$ cat src/rtl/gravity_pkg.sv
// Shared types and default constants for gravity control.
// Used by gravity_ctrl and drop_period.
package gravity_pkg;

  localparam int DEF_BASE_TICKS = 8;
  localparam int DEF_MAX_LEVEL  = 7;
  localparam int DEF_LOCK_DELAY = 2;
  localparam int DEF_CNT_W      = 4;

  typedef enum logic [1:0] {
    IDLE      = 2'd0,
    DROP_REQ  = 2'd1,
    LOCK_WAIT = 2'd2,
    LOCK_REQ  = 2'd3
  } state_t;

endpackage

$ cat src/rtl/gravity_ctrl_drop_period.sv
// Level/soft_drop to ticks-per-drop mapping.
// Purely combinational; also usable by the level display.
module drop_period
  import gravity_pkg::*;
#(
  parameter int BASE_TICKS = DEF_BASE_TICKS,
  parameter int MAX_LEVEL  = DEF_MAX_LEVEL,
  parameter int CNT_W      = DEF_CNT_W
) (
  input  logic [3:0]       level,
  input  logic             soft_drop,
  output logic [CNT_W-1:0] period
);

  localparam int W = CNT_W + 1;

  logic [3:0] lvl;
  logic [W-1:0] base;
  logic [W-1:0] lvl_w;
  logic [W-1:0] diff;

  // Clamp level, subtract from base, floor at one tick.
  always_comb begin
    lvl   = (level > 4'(MAX_LEVEL)) ? 4'(MAX_LEVEL) : level;
    base  = W'(BASE_TICKS);
    lvl_w = W'(lvl);
    diff  = (base > lvl_w) ? (base - lvl_w) : '0;
    if (soft_drop || diff == '0)
      period = CNT_W'(1);
    else
      period = diff[CNT_W-1:0];
  end

endmodule

$ cat src/rtl/gravity_ctrl.sv
// Gravity controller: divides game ticks into drop requests,
// runs lock delay on blocked drops, then requests a lock.
module gravity_ctrl
  import gravity_pkg::*;
#(
  parameter int BASE_TICKS = DEF_BASE_TICKS,
  parameter int MAX_LEVEL  = DEF_MAX_LEVEL,
  parameter int LOCK_DELAY = DEF_LOCK_DELAY,
  parameter int CNT_W      = DEF_CNT_W
) (
  input  logic       clk,
  input  logic       rst,
  input  logic       pause,
  input  logic       game_tick,
  input  logic       soft_drop,
  input  logic [3:0] level,
  output logic       drop_req,
  input  logic       drop_ack,
  input  logic       drop_ok,
  output logic       lock_req,
  input  logic       lock_ack,
  output logic       overrun,
  output logic [7:0] drops
);

  state_t state;
  state_t state_nxt;

  logic [CNT_W-1:0] div_cnt;
  logic [CNT_W-1:0] div_nxt;
  logic [CNT_W-1:0] lock_cnt;
  logic [CNT_W-1:0] lock_nxt;
  logic [CNT_W-1:0] period;
  logic [CNT_W:0]   div_inc;
  logic [CNT_W:0]   lock_inc;
  logic [7:0]       drops_nxt;
  logic             overrun_nxt;
  logic             tick_v;

  drop_period #(
    .BASE_TICKS (BASE_TICKS),
    .MAX_LEVEL  (MAX_LEVEL),
    .CNT_W      (CNT_W)
  ) u_period (
    .level     (level),
    .soft_drop (soft_drop),
    .period    (period)
  );

  assign tick_v   = game_tick & ~pause;
  assign div_inc  = {1'b0, div_cnt} + (CNT_W+1)'(1);
  assign lock_inc = {1'b0, lock_cnt} + (CNT_W+1)'(1);

  // Next-state, counter and sticky-flag logic.
  always_comb begin
    state_nxt   = state;
    div_nxt     = div_cnt;
    lock_nxt    = lock_cnt;
    drops_nxt   = drops;
    overrun_nxt = overrun;
    unique case (state)
      IDLE: begin
        if (tick_v) begin
          if (div_inc >= {1'b0, period}) begin
            div_nxt   = '0;
            state_nxt = DROP_REQ;
          end else begin
            div_nxt = div_inc[CNT_W-1:0];
          end
        end
      end
      DROP_REQ: begin
        if (tick_v)
          overrun_nxt = 1'b1;
        if (drop_ack) begin
          if (drop_ok) begin
            drops_nxt = drops + 8'd1;
            state_nxt = IDLE;
          end else begin
            lock_nxt  = '0;
            state_nxt = LOCK_WAIT;
          end
        end
      end
      LOCK_WAIT: begin
        if (tick_v) begin
          lock_nxt = lock_inc[CNT_W-1:0];
          if (lock_inc == (CNT_W+1)'(LOCK_DELAY))
            state_nxt = LOCK_REQ;
        end
      end
      LOCK_REQ: begin
        if (tick_v)
          overrun_nxt = 1'b1;
        if (lock_ack) begin
          div_nxt   = '0;
          state_nxt = IDLE;
        end
      end
      default: state_nxt = IDLE;
    endcase
  end

  // State, counters and registered request outputs.
  always_ff @(posedge clk) begin
    if (rst) begin
      state    <= IDLE;
      div_cnt  <= '0;
      lock_cnt <= '0;
      drops    <= '0;
      overrun  <= 1'b0;
      drop_req <= 1'b0;
      lock_req <= 1'b0;
    end else begin
      state    <= state_nxt;
      div_cnt  <= div_nxt;
      lock_cnt <= lock_nxt;
      drops    <= drops_nxt;
      overrun  <= overrun_nxt;
      drop_req <= (state_nxt == DROP_REQ);
      lock_req <= (state_nxt == LOCK_REQ);
    end
  end

endmodule
$ cat config.mk
export PLATFORM = ihp-sg13g2
export DESIGN_NAME = gravity_ctrl
export DESIGN_NICKNAME = d
export VERILOG_FILES = /design/src/rtl/gravity_pkg.sv /design/src/rtl/gravity_ctrl_drop_period.sv /design/src/rtl/gravity_ctrl.sv
export SDC_FILE = /design/constraint.sdc
export NUM_CORES = 1
export LEC_CHECK = 0
export BUFFER_PORTS_ARGS = -buffer_cell sg13g2_buf_2
export CORE_MARGIN = 24
export CORE_UTILIZATION = 49
export CTS_BUF_LIST = sg13g2_buf_4 sg13g2_buf_8 sg13g2_buf_16
export DETAILED_ROUTE_END_ITERATION = 10
export PLACE_DENSITY = 0.76
export SLEW_MARGIN = 20
export SYNTH_ARGS = -nofsm -noshare
export SYNTH_HDL_FRONTEND = slang
export SYNTH_SLANG_ARGS = --single-unit
export TNS_END_PERCENT = 1
$ cat constraint.sdc
create_clock -name clk -period 0.98 [get_ports clk]
set_input_delay 0.147 -clock clk [delete_from_list [all_inputs] [get_ports clk]]
set_output_delay 0.147 -clock clk [all_outputs]
set_load 0.01 [all_outputs]
==> results of run 1 <==
-- logic make-up after synthesis --
group | synth area share
buffers and inverters | 0.03608
AOI/OAI and AO/OA | 0.07493
DFF | 0.4995
xor gates and xnor gates | 0.05920
muxes | 0.009251
other | 0.003700
and+or+nand+nor | 0.3173
-- sequential cells by signal (all words and copies together) (netlist names) --
register and cells:
drops 8, lock_cnt 4, div_cnt 3, state 2, drop_req 1, lock_req 1, overrun 1
-- layer usage --
layer / GRT usage / wire [um]
Metal2: 0.1161 / 1950
Metal3: 0.05992 / 1540
Metal4: 0 / 47
Metal5: 0 / 0
-- worst reg2reg max path, stage delays in order, from the launching register on --
cell	delay (ns)
dfrbpq_1	0.19
nand4_1	0.16
nor3_2	0.13
buf_1	0.10
nand4_1	0.12
xor2_1	0.13
nor2_1	0.06
-- worst paths after layout --
path / from / to / slack (ns)
max: drops[0] / drops[7] / -0.01
max reg2reg: drops[0] / drops[7] / -0.01
min: rst / lock_req / 0.13
min reg2reg: overrun / overrun / 0.29
-- stage by stage --
| step | cell area, um2 | total power (W) | setup WS [ns] | hold WS [ns] |
|---|---|---|---|---|
| floorplan | 2099 | 0.001193 | 0.02862 | 0.2843 |
| global placement | 2362 | 0.001222 | 0.03378 | 0.2736 |
| detailed placement | 2362 | 0.001224 | -0.02085 | 0.2809 |
| CTS | 2444 | 0.001587 | -0.003385 | 0.1268 |
| global route | 2493 | 0.001643 | -0.07485 | 0.1313 |
| finish | 2493 | 0.001581 | -0.01480 | 0.1314 |
-- report_power, final --
part           internal [W]  switching (W)
clock              0.000187       0.000174
combinational     0.0000414      0.0000533
sequential          0.00112     0.00000602
total               0.00135       0.000233
-- final cells by class --
class                      instances  area (um2)
fill                             205        1310
sequential                        20       988.8
multi-input combinational         93       914.5
timing repair buffer              41       339.3
tie                               20       145.2
clock buffer                       5       72.58
inverter                           6       32.66
-- synthesized netlist by cell type --
cell type | n | area, um2
a21o_1 | 3 | 38.10
a21oi_1 | 5 | 45.36
and2_1 | 1 | 9.072
and3_1 | 1 | 12.70
buf_1 | 2 | 14.52
buf_8 | 1 | 23.59
dfrbpq_1 | 20 | 979.8
inv_1 | 6 | 32.66
mux2_1 | 1 | 18.14
nand2_1 | 12 | 87.09
nand2_2 | 1 | 10.89
nand2b_1 | 4 | 36.29
nand2b_2 | 1 | 14.52
nand3_1 | 8 | 72.58
nand4_1 | 6 | 65.32
nor2_1 | 21 | 152.4
nor2b_1 | 3 | 27.22
nor3_1 | 4 | 36.29
nor3_2 | 2 | 32.66
nor4_1 | 1 | 10.89
nor4_2 | 1 | 21.77
o21ai_1 | 7 | 63.50
or2_1 | 1 | 9.072
or2_2 | 1 | 10.89
or3_1 | 1 | 12.70
tiehi | 1 | 7.258
xnor2_1 | 2 | 29.03
xor2_1 | 6 | 87.09
-- timing repair --
| item | in CTS | in global routing |
|---|---|---|
| endpoints found under the setup margin | 3 | 8 |
| endpoints found under the hold margin | 0 | 0 |
| setup buffers | 1 | 4 |
| pin swaps | 1 | 4 |
| hold buffers | 0 | 0 |
| resized for setup | 0 | 8 |
==> qor.txt, run 1 <==
Synth Area per Inst -> 15.95 um2
Crit path largest cell delay -> 0.19 ns
Total Die Area -> 0.01238 mm2
commonest non-fill, non-tap cells in the layout -> 23 x buf_2, 20 x tiehi, 18 x nor2_1, 18 x buf_1, 15 x dfrbpq_1
Yosys cell types -> 28
min Tclk post-route -> 0.9948 ns
Max Cap Viol -> 0
most common cell after layout, fill and taps aside -> buf_2
Setup CP Type -> reg2reg
max-fanout violation count -> 0
All-Layer GR Usage -> 0.04226
vias in the first global route -> 925
total gr overflow -> 0
wire per inst -> 19.12 um
power per standard cell area -> 634.2 mW/mm2
Worst Hold Depth -> 2
vias per cell -> 5.200
Die Y -> 111.3 um
first drt pass iteration count -> 4
relative slew slack -> 0.9122
DP Wirelength -> 2811 um
number of routed nets with antenna violations -> 0
final count of pins violating max slew -> 0
Initial Utilization -> 0.5157
Total Wirelength -> 3538 um
largest net degree at the start of global routing -> 9
IO buf count -> 22
Synth Instances -> 123
fin util -> 0.6555
CP arrival -> 1.06 ns
RSZ-0062 raised after global routing -> true
critical path peak fanout -> 2
final-report setup violation count -> 1
CTS Buffer Depth -> 2
critical-path cell list -> nand4_1, nor3_2, buf_1, nand4_1, xor2_1, nor2_1
Final Hold Viols -> 0
I/O Pins -> 23
critical path required time -> 1.04 ns
CTS tree -> built
Netlist Area Pre-Place -> 0.001961 mm2
most frequent CP cell -> nand4_1
die width -> 111.3 um
Ys Warns -> 1
reg2reg path depth -> 6
status -> finished with violations
first-pass GRT wire length -> 5616 um
Hold Crit Class -> in2reg
Rows -> 16
sequential-to-total area share from yosys stat -> 0.4995
# diodes -> 0
vias -> 962
Setup TNS -> -0.01480 ns
# clock sinks -> 20
core area -> 0.003803 mm2
Worst-Margin Slew -> 0.2202 ns
Tap Cells -> 0
clock latency on the worst-skew pair -> 0.19 ns
Worst-path clk slew -> 0.04 ns
fin cells -> 185
H-tree depth -> 2
share of post-route cells with drive strength above 1 -> 0.2270
initial antenna violation count -> 0
Max VDD drop -> 5880 uV
f_max -> 1005 MHz
drt first-iter violations -> 44
Synth Register Bits -> 20
crit start category -> flip-flop
Syn-to-layout area delta -> 27.10%
period utilisation layout -> 1.015
total CTS buffers -> 5
delay-heaviest family, CP -> simple AND/OR/NAND/NOR gates
Layout Skew -> 0.002230 ns
Buffers & Inverters on Critical Path -> 1
DRC Markers -> 0
Crit path depth -> 6
Routability Congestion -> 0.4948
Crit-path slowest cell -> dfrbpq_1
CTS Root Cell -> buf_4
Setup WS post-layout -> -0.01480 ns
nets -> 199
placed cell count -> 175
cell leakage power -> 90.57 nW
failing checks -> negative setup slack
CP Capture Type -> flip-flop
Note: power is estimated with default switching activity, not from simulation.
==> run 2: changes to the inputs <==
BUFFER_PORTS_ARGS = -buffer_cell sg13g2_buf_4   (was -buffer_cell sg13g2_buf_2)
==> run 2 against run 1 <==
  * The run now ends clean
  * Via count grew 0.31%
  * Clock-buffer cell count unchanged
  * Cell count shrank 2.7%
  * Die area stayed put
  * Critical path type unchanged
  * Largest power group unchanged
==> qor.txt, run 2 (synthesis results as in run 1) <==
vias in the first global route -> 997 (was 925)
vias -> 965 (was 962)
number of routed nets with antenna violations -> 0 (unchanged)
Biggest register -> drops (unchanged)
clock latency on the worst-skew pair -> 0.18 ns (was 0.19 ns)
Syn-to-layout area delta -> 31.73% (was 27.10%)
f_max -> 1064 MHz (was 1005 MHz)
Total Wirelength -> 3623 um (was 3538 um)
share of post-route cells with drive strength above 1 -> 0.2278 (was 0.2270)
total CTS buffers -> 5 (unchanged)
R2R setup slack -> 0.04 ns (was -0.01 ns)
final-report setup violation count -> 0 (was 1)
hold_sp -> rst (unchanged)
# clock sinks -> 20 (unchanged)
relative slew slack -> 0.9367 (was 0.9122)
status -> finished clean (was finished with violations)
CTS Buffer Depth -> 2 (unchanged)
crit start category -> flip-flop (unchanged)
CTS Root Cell -> buf_4 (unchanged)
CP arrival -> 1.00 ns (was 1.06 ns)
Max VDD drop -> 3318 uV (was 5880 uV)
Worst-path clk slew -> 0.04 ns (about the same)
core area -> 0.003803 mm2 (unchanged)
placed cell count -> 173 (was 175)
Setup TNS -> 0 ns (was -0.01480 ns)
area post-placement -> 0.002468 mm2 (was 0.002362 mm2)
Layout Skew -> 0.0009671 ns (was 0.002230 ns)
Setup CP Type -> reg2reg (unchanged)
first drt pass iteration count -> 4 (unchanged)
fillers -> 198 (was 205)
Die Y -> 111.3 um (unchanged)
critical path required time -> 1.04 ns (about the same)
H-tree depth -> 2 (unchanged)
first-pass GRT wire length -> 5904 um (was 5616 um)
period utilisation layout -> 0.9588 (was 1.015)
nets -> 194 (was 199)
Crit Reg-Reg Endpoint -> div_cnt[1] (was drops[7])
cell leakage power -> 88.10 nW (was 90.57 nW)
Setup WS post-layout -> 0.04037 ns (was -0.01480 ns)
Tap Cells -> 0 (unchanged)
total gr overflow -> 0 (unchanged)
Initial Utilization -> 0.5157 (unchanged)
R2R Path Start -> div_cnt[1] (was drops[0])
fin area -> 0.002584 mm2 (was 0.002493 mm2)
worst hold endpoint -> lock_req (unchanged)
drt first-iter violations -> 32 (was 44)
die width -> 111.3 um (unchanged)
most common cell after layout, fill and taps aside -> buf_4 (was buf_2)
Hold Crit Class -> in2reg (unchanged)
IO buf count -> 22 (unchanged)
Max Cap Viol -> 0 (unchanged)
CP Capture Type -> flip-flop (unchanged)
vias per cell -> 5.361 (was 5.200)
Rows -> 16 (unchanged)
I/O Pins -> 23 (unchanged)
critical path peak fanout -> 6 (was 2)
wire per inst -> 20.13 um (was 19.12 um)
reg2reg path depth -> 6 (unchanged)
Routability Congestion -> 0.4947 (was 0.4948)
largest net degree at the start of global routing -> 9 (unchanged)
cts hold-fix bufs -> 0 (unchanged)
Worst Hold Depth -> 2 (unchanged)
commonest non-fill, non-tap cells in the layout -> 27 x buf_4, 20 x tiehi, 19 x nor2_1 (was 23 x buf_2, 20 x tiehi, 18 x nor2_1, 18 x buf_1, 15 x dfrbpq_1)
power per standard cell area -> 615.4 mW/mm2 (was 634.2 mW/mm2)
min Tclk post-route -> 0.9396 ns (was 0.9948 ns)
CTS tree -> built (unchanged)
Worst-Margin Slew -> 0.1587 ns (was 0.2202 ns)
DP Wirelength -> 2990 um (was 2811 um)
All-Layer GR Usage -> 0.04301 (was 0.04226)
fin cells -> 180 (was 185)
initial antenna violation count -> 0 (unchanged)
DRC Markers -> 0 (unchanged)
final count of pins violating max slew -> 0 (unchanged)
RSZ-0062 raised after global routing -> true (unchanged)
Total Die Area -> 0.01238 mm2 (unchanged)
power after layout -> 0.001590 W (was 0.001581 W)
max-fanout violation count -> 0 (unchanged)
max reg flops -> 8 (unchanged)
Final Hold Viols -> 0 (unchanged)
# diodes -> 0 (unchanged)
Place WS -> -0.02696 ns (was -0.02085 ns)
top flop regs -> drops (8), lock_cnt (4), div_cnt (3) (unchanged)
run 2: routing by layer:
layer	vias up	GRT usage	wire length, um
Metal5	-	0	0
Metal4	0	0	43
Metal3	18	0.06577	1515
Metal2	422	0.1118	2064
Metal1	525	-	-
run 2: worst max-delay path by stage:
| stage | start | endpoint | cells past startpoint |
|---|---|---|---|
| CTS | div_cnt[2] | div_cnt[1] | 5 |
| floorplan | drops[0] | drops[7] | 5 |
| global placement | level[2] | drop_req | 6 |
| finish | div_cnt[1] | div_cnt[1] | 6 |
| global route | drops[1] | drops[7] | 5 |
| detailed placement | state[1] | drops[3] | 5 |
run 2: critical path: stages (launching register included):
cell and delay [ns]:
dfrbpq_2 0.21, nor2_1 0.07, nor3_1 0.05, nor4_2 0.14, buf_2 0.13, nand4_1 0.14
nand3_1 0.08
run 2: cell type report:
type | count | area [um2] | share of cell area
tie cells | 20 | 145.2 | 0.05618
flip-flops and latches | 20 | 985.2 | 0.3813
clock buffers | 5 | 72.58 | 0.02809
inverters | 6 | 32.66 | 0.01264
multi-input cells | 93 | 925.3 | 0.3581
repair buffers | 36 | 422.8 | 0.1636
run 2: power breakdown:
part / switching, W / internal, W
Clock: 0.000174 / 0.000187
Combinational: 0.0000534 / 0.0000506
Sequential: 0.00000660 / 0.00112
Total: 0.000234 / 0.00136
run 2: what timing repair did:
action                     in CTS  in global routing
gates resized for setup         1                  6
setup buffers                   0                  2
pin swaps                       0                  7
setup endpoints to repair       2                 11
run 2: per-stage QoR:
stage          utilization  hold slack [ns]
5_1_grt             0.6794           0.1162
6_report            0.6794           0.1198
3_3_place_gp        0.6489           0.2788
2_1_floorplan            -           0.2843
4_1_cts             0.6689           0.1149
3_5_place_dp        0.6489           0.2818
==> run 3: changes to the inputs <==
CORE_UTILIZATION = 45   (was 49)
CTS_CLUSTER_DIAMETER = 200   (was not set)
PLACE_DENSITY = 0.68   (was 0.76)
clock period = 1.01 ns   (was 0.98 ns; I/O delays follow)
==> run 3 against run 2 <==
  * Cell count down 1.1%
  * Global-route usage down 0.61 points
  * Worst setup slack better by 0.018 ns
  * Sequential power about the same
  * Utilization down 3.3 points
  * Clock skew up 0.0031 ns
==> qor.txt, run 3 (synthesis results as in run 1) <==
Layout Skew -> 0.004071 ns (was 0.0009671 ns)
Syn-to-layout area delta -> 30.99% (was 31.73%)
cts hold-fix bufs -> 0 (unchanged)
DRC Markers -> 0 (unchanged)
IO buf count -> 22 (unchanged)
R2R Path Start -> div_cnt[0] (was div_cnt[1])
Worst-path clk slew -> 0.04 ns (about the same)
Crit Reg-Reg Endpoint -> drop_req (was div_cnt[1])
Initial Utilization -> 0.4932 (was 0.5157)
total CTS buffers -> 5 (unchanged)
most common cell after layout, fill and taps aside -> buf_4 (unchanged)
Max Cap Viol -> 0 (unchanged)
number of routed nets with antenna violations -> 0 (unchanged)
die width -> 114.0 um (was 111.3 um)
initial antenna violation count -> 0 (unchanged)
total gr overflow -> 0 (unchanged)
Total Die Area -> 0.01300 mm2 (was 0.01238 mm2)
Tap Cells -> 0 (unchanged)
commonest non-fill, non-tap cells in the layout -> 27 x buf_4, 20 x nor2_1, 20 x tiehi (was 27 x buf_4, 20 x tiehi, 19 x nor2_1)
DP Wirelength -> 2669 um (was 2990 um)
share of post-route cells with drive strength above 1 -> 0.2303 (was 0.2278)
CP arrival -> 1.02 ns (was 1.00 ns)
Biggest register -> drops (unchanged)
CP Capture Type -> flip-flop (unchanged)
I/O Pins -> 23 (unchanged)
hold_sp -> rst (unchanged)
Metal3 routed WL -> 1547 um (was 1515 um)
# clock sinks -> 20 (unchanged)
Setup TNS -> 0 ns (unchanged)
CTS Root Cell -> buf_4 (unchanged)
first drt pass iteration count -> 4 (unchanged)
critical path required time -> 1.08 ns (was 1.04 ns)
Hold Crit Class -> in2reg (unchanged)
area post-placement -> 0.002453 mm2 (was 0.002468 mm2)
Setup WS post-layout -> 0.05792 ns (was 0.04037 ns)
Place WS -> 0.02619 ns (was -0.02696 ns)
final-report setup violation count -> 0 (unchanged)
fin area -> 0.002569 mm2 (was 0.002584 mm2)
critical path peak fanout -> 6 (unchanged)
relative slew slack -> 0.9335 (was 0.9367)
vias -> 918 (was 965)
H-tree depth -> 2 (unchanged)
Max VDD drop -> 7527 uV (was 3318 uV)
largest net degree at the start of global routing -> 9 (unchanged)
Final Hold Viols -> 0 (unchanged)
first-pass GRT wire length -> 5227 um (was 5904 um)
nets -> 192 (was 194)
max-fanout violation count -> 0 (unchanged)
DRT Metal2 WL -> 1703 um (was 2064 um)
Die Y -> 114.0 um (was 111.3 um)
Routability Congestion -> 0.4592 (was 0.4947)
R2R setup slack -> 0.06 ns (was 0.04 ns)
Worst-Margin Slew -> 0.1669 ns (was 0.1587 ns)
CTS tree -> built (unchanged)
CTS Buffer Depth -> 2 (unchanged)
crit start category -> flip-flop (unchanged)
power per standard cell area -> 599.0 mW/mm2 (was 615.4 mW/mm2)
max reg flops -> 8 (unchanged)
wire per inst -> 18.43 um (was 20.13 um)
f_max -> 1050 MHz (was 1064 MHz)
vias per cell -> 5.157 (was 5.361)
Metal4 WL post-DR -> 29 um (was 43 um)
core area -> 0.003977 mm2 (was 0.003803 mm2)
Setup CP Type -> reg2reg (unchanged)
vias in the first global route -> 950 (was 997)
Rows -> 16 (unchanged)
worst hold endpoint -> lock_req (unchanged)
top flop regs -> drops (8), lock_cnt (4), div_cnt (3) (unchanged)
Total Wirelength -> 3280 um (was 3623 um)
cell leakage power -> 98.99 nW (was 88.10 nW)
All-Layer GR Usage -> 0.03695 (was 0.04301)
status -> finished clean (unchanged)
min Tclk post-route -> 0.9521 ns (was 0.9396 ns)
period utilisation layout -> 0.9427 (was 0.9588)
clock latency on the worst-skew pair -> 0.18 ns (about the same)
drt first-iter violations -> 26 (was 32)
Worst Hold Depth -> 2 (unchanged)
final count of pins violating max slew -> 0 (unchanged)
RSZ-0062 raised after global routing -> true (unchanged)
# diodes -> 0 (unchanged)
reg2reg path depth -> 6 (unchanged)
-- run 3: metrics by stage --
| step | cells | power, W | util | hold slack, ns |
|---|---|---|---|---|
| final | 178 | 0.001539 | 0.6460 | 0.1276 |
| after global routing | 178 | 0.001587 | 0.6460 | 0.1272 |
| after CTS | 176 | 0.001543 | 0.6350 | 0.1221 |
| after detailed placement | 171 | 0.001196 | 0.6168 | 0.2819 |
| after global placement | 171 | 0.001195 | 0.6168 | 0.2902 |
| after floorplan | 142 | 0.001158 | - | 0.2843 |
-- run 3: report_power, final --
group / total (W) / internal, W / switching, W
clock: 0.000348 / 0.000182 / 0.000166
sequential: 0.00109 / 0.00109 / 0.00000703
combinational: 0.0000985 / 0.0000487 / 0.0000498
-- run 3: worst max-delay path, stage by stage (launching register included) --
cell and delay [ns]:
dfrbpq_1 0.22, nor2_1 0.06, nor3_1 0.14, nor4_2 0.08
buf_2 0.11, o21ai_1 0.13, and2_1 0.11
-- run 3: routing by layer --
metal	vias to the layer above	part of all wire	track usage
Metal1	520	-	-
Metal2	388	0.52	0.08612
Metal3	10	0.47	0.06408
Metal4	0	0.0088	0
Metal5	-	0	0
-- run 3: worst max-delay path by stage --
stage,cells past startpoint,from,end
2_1_floorplan,5,drops[0],drops[7]
3_3_place_gp,6,level[2],drop_req
3_5_place_dp,5,state[1],drops[3]
4_1_cts,5,state[1],drops[3]
5_1_grt,5,drops[2],drops[7]
6_report,6,div_cnt[0],drop_req
-- run 3: area by class of cell --
type / instances / area (um2)
repair buffers: 34 / 408.2
tie cells: 20 / 145.2
clock buffers: 5 / 72.58
fillers: 217 / 1408
multi-input cells: 93 / 923.5
inverters: 6 / 32.66
flip-flops and latches: 20 / 987.0
-- run 3: what timing repair did --
action	CTS	global route
endpoints found under the setup margin	0	8
setup buffers	0	2
gates resized for setup	0	7
